**config.mk**
```make
export PLATFORM = asap7
export DESIGN_NAME = instr_fetch
export DESIGN_NICKNAME = d
export VERILOG_FILES = /design/src/rtl/instr_fetch.sv
export SDC_FILE = /design/constraint.sdc
export NUM_CORES = 1
export LEC_CHECK = 0
export BUFFER_PORTS_ARGS = -buffer_cell BUFx2_ASAP7_75t_R
export CORE_ASPECT_RATIO = 1.5
export CORE_MARGIN = 2
export CORE_UTILIZATION = 47
export CORNER = TC
export DETAILED_ROUTE_END_ITERATION = 8
export PLACE_DENSITY = 0.74
export SYNTH_ARGS = -nofsm -noshare
export SYNTH_HDL_FRONTEND = slang
export SYNTH_SLANG_ARGS = --single-unit
```
**constraint.sdc**
```tcl
# times in ps, capacitances in fF
create_clock -name clk -period 420 [get_ports clk]
set_clock_uncertainty 5 [all_clocks]
set_input_delay 21 -clock clk [delete_from_list [all_inputs] [get_ports clk]]
set_output_delay 21 -clock clk [all_outputs]
set_load 3 [all_outputs]
```
**src/rtl/instr_fetch.sv**
```systemverilog
// rtl/instr_fetch.sv - instruction fetch stage: PC, imem address, IF/ID register
module instr_fetch #(
  parameter logic [31:0] RESET_PC  = 32'h0000_0000,
  parameter int unsigned PC_STEP   = 4,
  parameter logic [31:0] NOP_INSTR = 32'h0000_0000
) (
  input  logic        clk,
  input  logic        reset,
  input  logic        fetch_en_i,
  input  logic        stall_if_i,
  input  logic        redirect_en_i,
  input  logic [31:0] redirect_pc_i,
  input  logic [31:0] read_instr_imem_ram_i,
  output logic [31:0] addr_imem_ram_o,
  output logic [31:0] pc_if_o,
  output logic [31:0] instr_if_o,
  output logic        valid_if_o,
  output logic        misalign_o,
  output logic [31:0] fetch_count_o
);

  localparam logic [31:0] STEP = 32'(PC_STEP);

  logic [31:0] pc_q;

  // imem reads combinationally, so the word at pc_q is captured this same cycle
  assign addr_imem_ram_o = pc_q;

  always_ff @(posedge clk) begin
    if (reset) begin
      pc_q          <= RESET_PC;
      pc_if_o       <= 32'h0000_0000;
      instr_if_o    <= NOP_INSTR;
      valid_if_o    <= 1'b0;
      misalign_o    <= 1'b0;
      fetch_count_o <= 32'h0000_0000;
    end else if (redirect_en_i) begin
      // Flush wins over stall: the stalled consumer simply sees a bubble
      pc_q       <= {redirect_pc_i[31:2], 2'b00};
      instr_if_o <= NOP_INSTR;
      valid_if_o <= 1'b0;
      misalign_o <= |redirect_pc_i[1:0];
    end else begin
      misalign_o <= 1'b0;
      if (!stall_if_i) begin
        if (!fetch_en_i) begin
          instr_if_o <= NOP_INSTR;
          valid_if_o <= 1'b0;
        end else begin
          pc_if_o       <= pc_q;
          instr_if_o    <= read_instr_imem_ram_i;
          valid_if_o    <= 1'b1;
          pc_q          <= pc_q + STEP;
          fetch_count_o <= fetch_count_o + 32'd1;
        end
      end
    end
  end

endmodule

```
# Word level (Yosys, flattened, before mapping)
# Index checks and enable logic that the tools add are counted.
# totals
register_bits,130
input_bits,69
output_inout_bits,130
word_cells,24
# classes
n_addsub,2
eq_ne,1
mux,5
bitwise_logic,2
reduce_logical,7
# ops
cell,n
32-bit 2-to-1 mux,4
32-bit by 1-bit adder with 32-bit output (second input constant),1
32-bit by 3-bit adder with 32-bit output (second input constant),1
2-bit OR reduction,3
2-bit AND reduction,2
3-bit AND reduction,1
2-bit by 1-bit inequality test with 1-bit output (second input constant),1
1-bit inverter,2
2-bit nonzero test,1
1-bit 2-to-1 mux,1

# Logic depth before layout (Yosys ltp)
# Gate-level depths: netlist of run 1.
# logic_depth
ltp_word,4
ltp_mapped,7
depth_no_buf,5

# Least setup slack after synthesis of run 1
# Ideal clock, no wire load.
# synth_timing
path_type,flip-flop to flip-flop
startpoint,register fetch_count_o[5]
endpoint,register fetch_count_o[31]
setup_time_ps,21.4
arrival_ps,297.2
t_required_ps,393.6
path_slack_ps,96.4
stages_incl_launch_ff,7
n_path_buf,1
synth_period_minus_slack_ps,323.6
cell_sequence,DFFHQNx1 > OR4x1 > OR4x1 > BUFx6f > OR4x1 > OR5x1 > OAI21x1
# synth_between
elab_chain_cells,1
# synth_rtl
element,line_no,rtl
"start, declared",19,output logic [31:0] fetch_count_o
"start signal, assigned",54,fetch_count_o <= fetch_count_o + 32'd1;
32-bit by 1-bit adder with 32-bit output,54,
# No other way between the ends.
# A chain may end at the register's enable or synchronous reset.

# Final worst setup path of run 1
# layout_timing
startpoint,register fetch_count_o[5]
endpoint,register fetch_count_o[27]
# Same word-level chain as after synthesis.

==> metrics.txt, run 1 <==
Global Route Usage Sum=8.86%; Cell variety after synth=29; Post-Synthesis Cells=723; CTS buffer count=17; core area=~190 sq um; TritonCTS clock tree=built; DRC errors left=0; most frequent cells in the layout=BUFx2, INVx1, DFFHQNx1; syn_area_per_cell=~0.12 sq um; Int Power=0.700 mW; Bufs on Longest Clock Path=2; synth-to-layout area growth=37.7%; cell area after placement=104 sq um; DRT iter0 DRCs=about 190; ANT cells=0; power share of the clock group=46.2%; via count=7,846; Layout Cells excl Fill=1,206; CP max stage delay=about 80 ps; Main synth FF type=DFFHQNx1; CP max stage cell=OR5x1; DP Wirelength=roughly 1.7 mm; worst-path maximum fanout=11; Fin. Hold Viols=0; Reg power frac=40.8%; FF-to-FF path depth=5; status=finished clean; worst r2r src=fetch_count_o[5]$_SDFFE_PP0P_; Worst R2R Setup Slack=71 ps; worst r2r dst=fetch_count_o[27]$_SDFFE_PP0P_; CP required=483 ps; startpoint types=flip-flop; Max Clock Freq=2870 MHz; Yosys warning total=1; clock sinks=126; Routed Antenna Nets=0; number of port buffers=194; std cell rows=62; grt total ovfl=0; die width=15.3 microns; Synth top area share=41.0%; fin. max-slew vios=0; Setup crit end=fetch_count_o[27]$_SDFFE_PP0P_; I/O pins=199; Layout Nets=1,138; Max-cap violations=0; commonest non-fill, non-tap cell in the layout=BUFx2; most frequent CP cell=OR4x1; Design Area, Final=123 sq um; vias in the first global route=7,229; via/cell ratio=6.51; drt pass-1 iters=4; clk slew on worst S/H paths=16 ps; final wirelength=2.43 mm; final period utilization=between 80% and 90%; RSZ-0062 raised after global routing=false; Leakage Power=115 nW; Slew @ Worst Pin=between 100 and 150 ps; initial core utilization=47.8%; final number of setup-violating endpoints=0; Net Sw Frac=between 20 and 30%; Setup CP Type=reg -> reg; htree depth=4; DR WL/cell=2.02 microns; logic gate share of total power=13.0%; Setup crit end kind=flip-flop; Setup crit start=fetch_count_o[5]$_SDFFE_PP0P_; hold crit path type=in -> reg; Final Critical Period=~350 ps; maximum vdd ir drop=5.68 mV; Fin Setup TNS=0 ps; Power Density=7600 mW/mm^2; post-cts resize count=0; CP cell instances=OR4x1 > OR4x1 > OR5x1 > OAI21x1 > AND3x2; gpl congestion=~0.55; area leader, netlist=DFFHQNx1; worst path buffer plus inverter count=0; sequential share of the synthesized area=between 40% and 50%; relative slew slack=55.0%; asr flop ratio synth=0%; Netlist Area Pre-Place=89.5 sq um; WP data arrival=412 ps; share of cells above drive strength 1=between 50% and 60%; CP delay by family, top=simple AND/OR/NAND/NOR gates; Net Sw Power=0.236 mW; top cells by area, synth=DFFHQNx1, INVx1, AND2x2; Root Buffer=BUFx4; Skew-Pair Late Insertion Delay=88 ps; Seq cells post-synth=126; pin count of the biggest net entering global routing=46; Placed Instances=around 1,000; first-pass GRT wire length=between 3 and 4 mm; die height=between 20 and 25 microns; die area=approximately 320 sq um; Worst path depth=5
[tightest hold or removal path, stage by stage]
cell,delay (ps)
BUFx2,15
BUFx2,17
BUFx2,17
AO22x1,19
AND2x2,18
[through the flow]
stage | total power [mW] | util [%] | hold WS, ps | setup slack (ps)
CTS | 0.934 | 64.7 | 0.0187 | 73.8
finish | 0.937 | 65.9 | 3.34 | 71.1
global placement | 0.487 | 55.8 | 40.8 | 75.4
detailed placement | 0.487 | 55.8 | 41.1 | 70.8
global route | 0.957 | 65.9 | 0.183 | 60.7
floorplan | 0.458 | - | 23.0 | 96.4
[layer usage]
| metal | global-route usage, % | wire [microns] | up-vias |
|---|---|---|---|
| M1 | - | - | 3104 |
| M2 | 17.1 | 827 | 4126 |
| M3 | 18.5 | 1210 | 474 |
| M4 | 3.94 | 257 | 142 |
| M5 | 3.66 | 139 | 0 |
| M6 | 0 | 0 | 0 |
| M7 | 0 | 0 | - |
[synthesized netlist by cell type, types with 9 or more instances]
master and count:
AO22x1 35, BUFx2 46, AO21x1 10, OR2x2 18, NOR2x1 15, NAND2x1 44, AND2x2 63, OAI21x1 13
AO32x1 9, INVx1 133, OR3x1 45, XNOR2x2 19, OA21x2 11, OR5x1 20, OA211x2 37, OR4x1 30
DFFHQNx1 126, AND3x1 25
[area by class of cell]
| cell class | count | area, sq um |
|---|---|---|
| Multi-Input combinational cell | 414 | 43.1 |
| Tap cell | 124 | 3.62 |
| Sequential cell | 126 | 36.7 |
| Inverter | 133 | 5.83 |
| Timing Repair Buffer | 373 | 27.4 |
| Fill cell | 958 | 63.8 |
| Clock inverter | 10 | 1.43 |
| Clock buffer | 22 | 5.00 |
| Tie cell | 4 | 0.175 |
[timing repair]
item,in CTS,in global routing
endpoints found under the setup margin,0,0
hold endpoints to repair,68,29
hold buffers,141,30
setup buffers,0,0
[worst min path at each step]
stage,from,end,slack [ps],cells after the start
3_3_place_gp,redirect_pc_i[30],addr_imem_ram_o[30]$_SDFFE_PP0P_,41,2
3_5_place_dp,redirect_pc_i[30],addr_imem_ram_o[30]$_SDFFE_PP0P_,41,2
6_report,read_instr_imem_ram_i[23],instr_if_o[23]$_SDFFE_PP0N_,3,5
4_1_cts,redirect_pc_i[12],addr_imem_ram_o[12]$_SDFFE_PP0P_,0.02,4
2_1_floorplan,redirect_pc_i[24],addr_imem_ram_o[24]$_SDFFE_PP0P_,23,1
5_1_grt,read_instr_imem_ram_i[26],instr_if_o[26]$_SDFFE_PP0N_,0.2,5
[flip-flops by register name, summed over array words and instances (netlist names)]
signal,flops
fetch_count_o,32
misalign_o,1
valid_if_o,1
instr_if_o,32
addr_imem_ram_o,30
pc_if_o,30
[cells by family (layout without fill, tap and decap cells)]
logic type / after synthesis / after routing / synth area share (%)
flip-flops: 126 / 126 / 41.0
buffers and inverters: 182 / 538 / 10.7
AO/OA/AOI/OAI: 123 / 123 / 16.3
other: 1 / 4 / 0.0489
XOR/XNOR: 22 / 22 / 3.99
AND/OR/NAND/NOR: 269 / 269 / 27.9
[power by group through the flow]
stage | Sequential (mW) | Clock, mW | Combinational, mW
floorplan | 0.390 | 0 | 0.0680
global placement | 0.393 | 0 | 0.0936
detailed placement | 0.393 | 0 | 0.0939
CTS | 0.382 | 0.435 | 0.117
global route | 0.382 | 0.448 | 0.127
finish | 0.382 | 0.433 | 0.122
Note: power is estimated with default switching activity, not from simulation.
==> inputs of run 2 (changes only) <==
Settings changed: PLACE_DENSITY 0.74 to 0.77.
Clock period 420 ps to 295 ps, I/O delays scaled along.
==> metrics.txt, run 2 (same netlist as run 1, synthesis figures left out) <==
Placed Instances=1,055; largest registers=fetch_count_o: 32 flops, instr_if_o: 32 flops; DRT iter0 DRCs=221; fin. max-slew vios=0; number of port buffers=194; ANT cells=0; die width=15.3 microns; vias in the first global route=7,968; I/O pins=between 150 and 200; final number of setup-violating endpoints=5; DRC errors left=0; WP data arrival=between 300 and 400 ps; htree depth=4; Power Density=9950 mW/mm^2; Routed Antenna Nets=0; via count=8,310; Reg power frac=around two fifths; worst-path maximum fanout=7; clk slew on worst S/H paths=15 ps; most frequent cells in the layout=BUFx2, INVx1, DFFHQNx1; TritonCTS clock tree=built; gpl congestion=0.591; CP required=358 ps; grt total ovfl=0; via/cell ratio=6.45; drt pass-1 iters=4; Skew-Pair Late Insertion Delay=86 ps; Fin Setup TNS=-20.8 ps; final setup margin=-7.26 ps; die height=roughly 21 microns; maximum vdd ir drop=9.71 mV; die area=around 320 sq um; commonest non-fill, non-tap cell in the layout=BUFx2; Final Critical Period=302 ps; power share of the clock group=43.1%; Setup Slack @ Placement=-34.4 ps; Global Route Usage Sum=roughly 9.9%; Fin. Hold Viols=0; failing checks=negative setup slack; DP Wirelength=between 1.5 and 2 mm; Leakage Power=approximately 130 nW; std cell rows=62; Int Power=slightly below 1 mW; final wirelength=2.64 mm; share of cells above drive strength 1=55.1%; pin count of the biggest net entering global routing=57; logic gate share of total power=14.9%; Net Sw Power=0.301 mW; core area=about 190 sq um; Setup crit end kind=flip-flop; Layout Nets=between 1,000 and 1,500; clock sinks=126; initial core utilization=roughly 48%; DRT M2 WL=slightly below 900 microns; hold crit path type=in -> reg; DR WL/cell=2.05 microns; status=complete, but fails checks; M4 routed wirelength=approximately 300 microns; Max Clock Freq=3310 MHz; RSZ-0062 raised after global routing=true; Net Sw Frac=23.4%; routed length on M3=1.36 mm; Bufs on Longest Clock Path=2; Root Buffer=BUFx4; CTS buffer count=17; Layout Cells excl Fill=1,288; synth-to-layout area growth=44.8%; Setup CP Type=reg -> reg; startpoint types=flip-flop; Max-cap violations=0; first-pass GRT wire length=a little over 4 mm; final period utilization=102%; relative slew slack=66.2%; Slew @ Worst Pin=108 ps
[run 2: cell type report]
cell class | count | area (sq um)
clock buffer | 29 | 5.22
multi-input combinational | 415 | 43.5
clock inverter | 2 | 0.146
inverter | 133 | 5.83
tie | 4 | 0.175
timing repair buffer | 455 | 34.4
fill | 889 | 57.5
tap | 124 | 3.62
sequential | 126 | 36.7
[run 2: critical path: stages (launching register included)]
cell and delay (ps):
DFFHQNx1 54, OR5x1 55, OR4x2 55, OR5x2 67, OAI21x1 19, AND3x2 29
[run 2: worst paths after layout]
check | startpoint | cells after the start | slack [ps] | end
worst max register to register | fetch_count_o[8]$_SDFFE_PP0P_ | 5 | -7 | fetch_count_o[29]$_SDFFE_PP0P_
worst max-delay path | fetch_count_o[8]$_SDFFE_PP0P_ | 5 | -7 | fetch_count_o[29]$_SDFFE_PP0P_
worst min register to register | fetch_count_o[31]$_SDFFE_PP0P_ | 2 | 65 | fetch_count_o[31]$_SDFFE_PP0P_
worst min-delay path | redirect_pc_i[4] | 5 | 5 | addr_imem_ram_o[4]$_SDFFE_PP0P_
[run 2: repair_timing]
action                                  CTS  global route
setup buffers                             3             4
hold endpoints to repair                 78             2
endpoints found under the setup margin   10            19
gates cloned                              1             0
hold buffers                            193             2
pin swaps                                 6            14
gates resized for setup                   2             3
[run 2: power by group through the flow]
stage | combinational (mW) | clock [mW] | sequential, mW
floorplan | 0.0967 | 0 | 0.555
global placement | 0.146 | 0 | 0.556
detailed placement | 0.147 | 0 | 0.556
CTS | 0.190 | 0.561 | 0.541
global route | 0.201 | 0.576 | 0.542
finish | 0.192 | 0.556 | 0.541
[run 2: routing by layer]
metal / part of all wire (%) / track usage, %
M7: 0 / 0
M6: 0 / 0
M5: 4.6 / 3.25
M4: 11 / 3.97
M3: 51 / 21.8
M2: 33 / 18.8
[run 2: per-stage QoR]
stage | hold slack (ps) | total power [mW] | cell area [sq um] | util [%]
global placement | 33.9 | 0.702 | 109 | 58.3
finish | 5.16 | 1.29 | 130 | 69.3
floorplan | 16.7 | 0.652 | 89.7 | -
global route | 0.594 | 1.32 | 130 | 69.3
CTS | 0.685 | 1.29 | 129 | 68.9
detailed placement | 34.1 | 0.703 | 109 | 58.3
==> inputs of run 3 (changes only) <==
Settings changed: TNS_END_PERCENT from default to 20.
==> metrics.txt, run 3 (same netlist as run 1, synthesis figures left out) <==
clk slew on worst S/H paths=about 16 ps; most frequent cells in the layout=BUFx2, INVx1, DFFHQNx1; max layer used=M5; worst-path maximum fanout=7; I/O pins=199; die width=15.3 microns; worst r2r src=fetch_count_o[12]$_SDFFE_PP0P_; Root Buffer=BUFx4; core area=187 sq um; WP data arrival=371 ps; via count=8,383; CP required=359 ps; CTS buffer count=17; hold crit path type=in -> reg; share of cells above drive strength 1=a little over half; fin. max-slew vios=0; initial core utilization=47.8%; Setup Slack @ Placement=-35.8 ps; grt total ovfl=0; vias in the first global route=7,987; gpl congestion=0.568; total power=1.44 mW; die area=319 sq um; TritonCTS clock tree=built; Fin. Hold Viols=0; ANT cells=0; largest registers=fetch_count_o: 32 flops, instr_if_o: 32 flops; relative slew slack=60.9%; DP Wirelength=1.79 mm; Hold Crit Depth=5; WHS Endpoint=addr_imem_ram_o[4]$_SDFFE_PP0P_; routed length on M3=1.41 mm; commonest non-fill, non-tap cell in the layout=BUFx2; failing checks=negative setup slack; final setup margin=-12.0 ps; final number of setup-violating endpoints=11; DRT M2 WL=887 microns; first-pass GRT wire length=4.16 mm; FF-to-FF path depth=5; final wirelength=2.72 mm; clock sinks=126; Setup crit end kind=flip-flop; drt pass-1 iters=4; Final Critical Period=roughly 310 ps; Routed Antenna Nets=0; DRC errors left=0; worst r2r dst=fetch_count_o[27]$_SDFFE_PP0P_; status=complete, but fails checks; RSZ-0062 raised after global routing=true; hold wc startpoint=redirect_pc_i[4]; via/cell ratio=6.55; Leakage Power=130 nW; Max-cap violations=0; DRT iter0 DRCs=239; die height=20.9 microns; number of port buffers=between 150 and 200; final period utilization=104%; Slew @ Worst Pin=125 ps; pin count of the biggest net entering global routing=57; DR WL/cell=2.13 microns; Power Density=11,000 mW/mm^2; synth-to-layout area growth=45.7%; CP max stage cell=OR5x2; CP max stage delay=between 70 and 80 ps; htree depth=4; startpoint types=flip-flop; maximum vdd ir drop=10.2 mV; Bufs on Longest Clock Path=2; Skew-Pair Late Insertion Delay=85 ps; Global Route Usage Sum=between 10 and 15%; std cell rows=62; Worst R2R Setup Slack=-12 ps; Max Clock Freq=3260 MHz; Layout Nets=1,211; Setup CP Type=reg -> reg; M4 routed wirelength=294 microns; CP cell instances=OR5x1 > OR4x2 > OR5x2 > OAI21x1 > AND3x2
[run 3: how the worst max path moves through the flow]
stage	start	to	slack (ps)	depth (start not counted)
CTS	fetch_count_o[8]$_SDFFE_PP0P_	fetch_count_o[27]$_SDFFE_PP0P_	-9	5
global placement	fetch_count_o[12]$_SDFFE_PP0P_	fetch_count_o[27]$_SDFFE_PP0P_	-32	5
finish	fetch_count_o[12]$_SDFFE_PP0P_	fetch_count_o[27]$_SDFFE_PP0P_	-12	5
detailed placement	fetch_count_o[12]$_SDFFE_PP0P_	fetch_count_o[27]$_SDFFE_PP0P_	-36	5
global route	fetch_count_o[12]$_SDFFE_PP0P_	fetch_count_o[27]$_SDFFE_PP0P_	-15	5
floorplan	fetch_count_o[11]$_SDFFE_PP0P_	fetch_count_o[31]$_SDFFE_PP0P_	-21	6
[run 3: metal layers]
metal	track usage, %	up-vias
M2	19.8	4409
M1	-	3250
M4	3.73	120
M6	0	0
M3	22.4	604
M5	3.22	0
M7	0	-
[run 3: metrics by stage]
step	area [sq um]	cells	TNS, ps	hold WS, ps	utilization (%)
floorplan	89.6	726	-178	16.7	-
global placement	109	1051	-178	34.3	58.2
detailed placement	109	1051	-214	34.7	58.2
CTS	130	1276	-50.2	0.329	69.5
global route	130	1279	-102	0.565	69.7
finish	130	1279	-56.8	3.99	69.7
[run 3: cell type report]
class                   instances  area [sq um]
inverters                     133          5.83
fillers                       846          56.7
clock buffers                  30          6.81
repair buffers                446          33.8
clock inverters                 2         0.146
multi-input cells             414          43.3
well taps                     124          3.62
tie cells                       4         0.175
flip-flops and latches        126          36.7
[run 3: power breakdown]
part	switching, mW	internal [mW]
Combinational	0.0911	0.101
Clock	0.216	0.489
Sequential	0.0126	0.528
[run 3: timing repair]
| item | in CTS | in global routing |
|---|---|---|
| hold buffers | 190 | 1 |
| pin swaps | 8 | 11 |
| setup buffers | 3 | 2 |
| setup endpoints to repair | 14 | 20 |
| gates resized for setup | 4 | 1 |
| endpoints found under the hold margin | 68 | 1 |
[run 3: critical path: cells and delay by family (launching register included)]
family,cells,cell delay (ps)
AOI/OAI and AO/OA,1,18
and+or+nand+nor,4,213
DFF,1,55
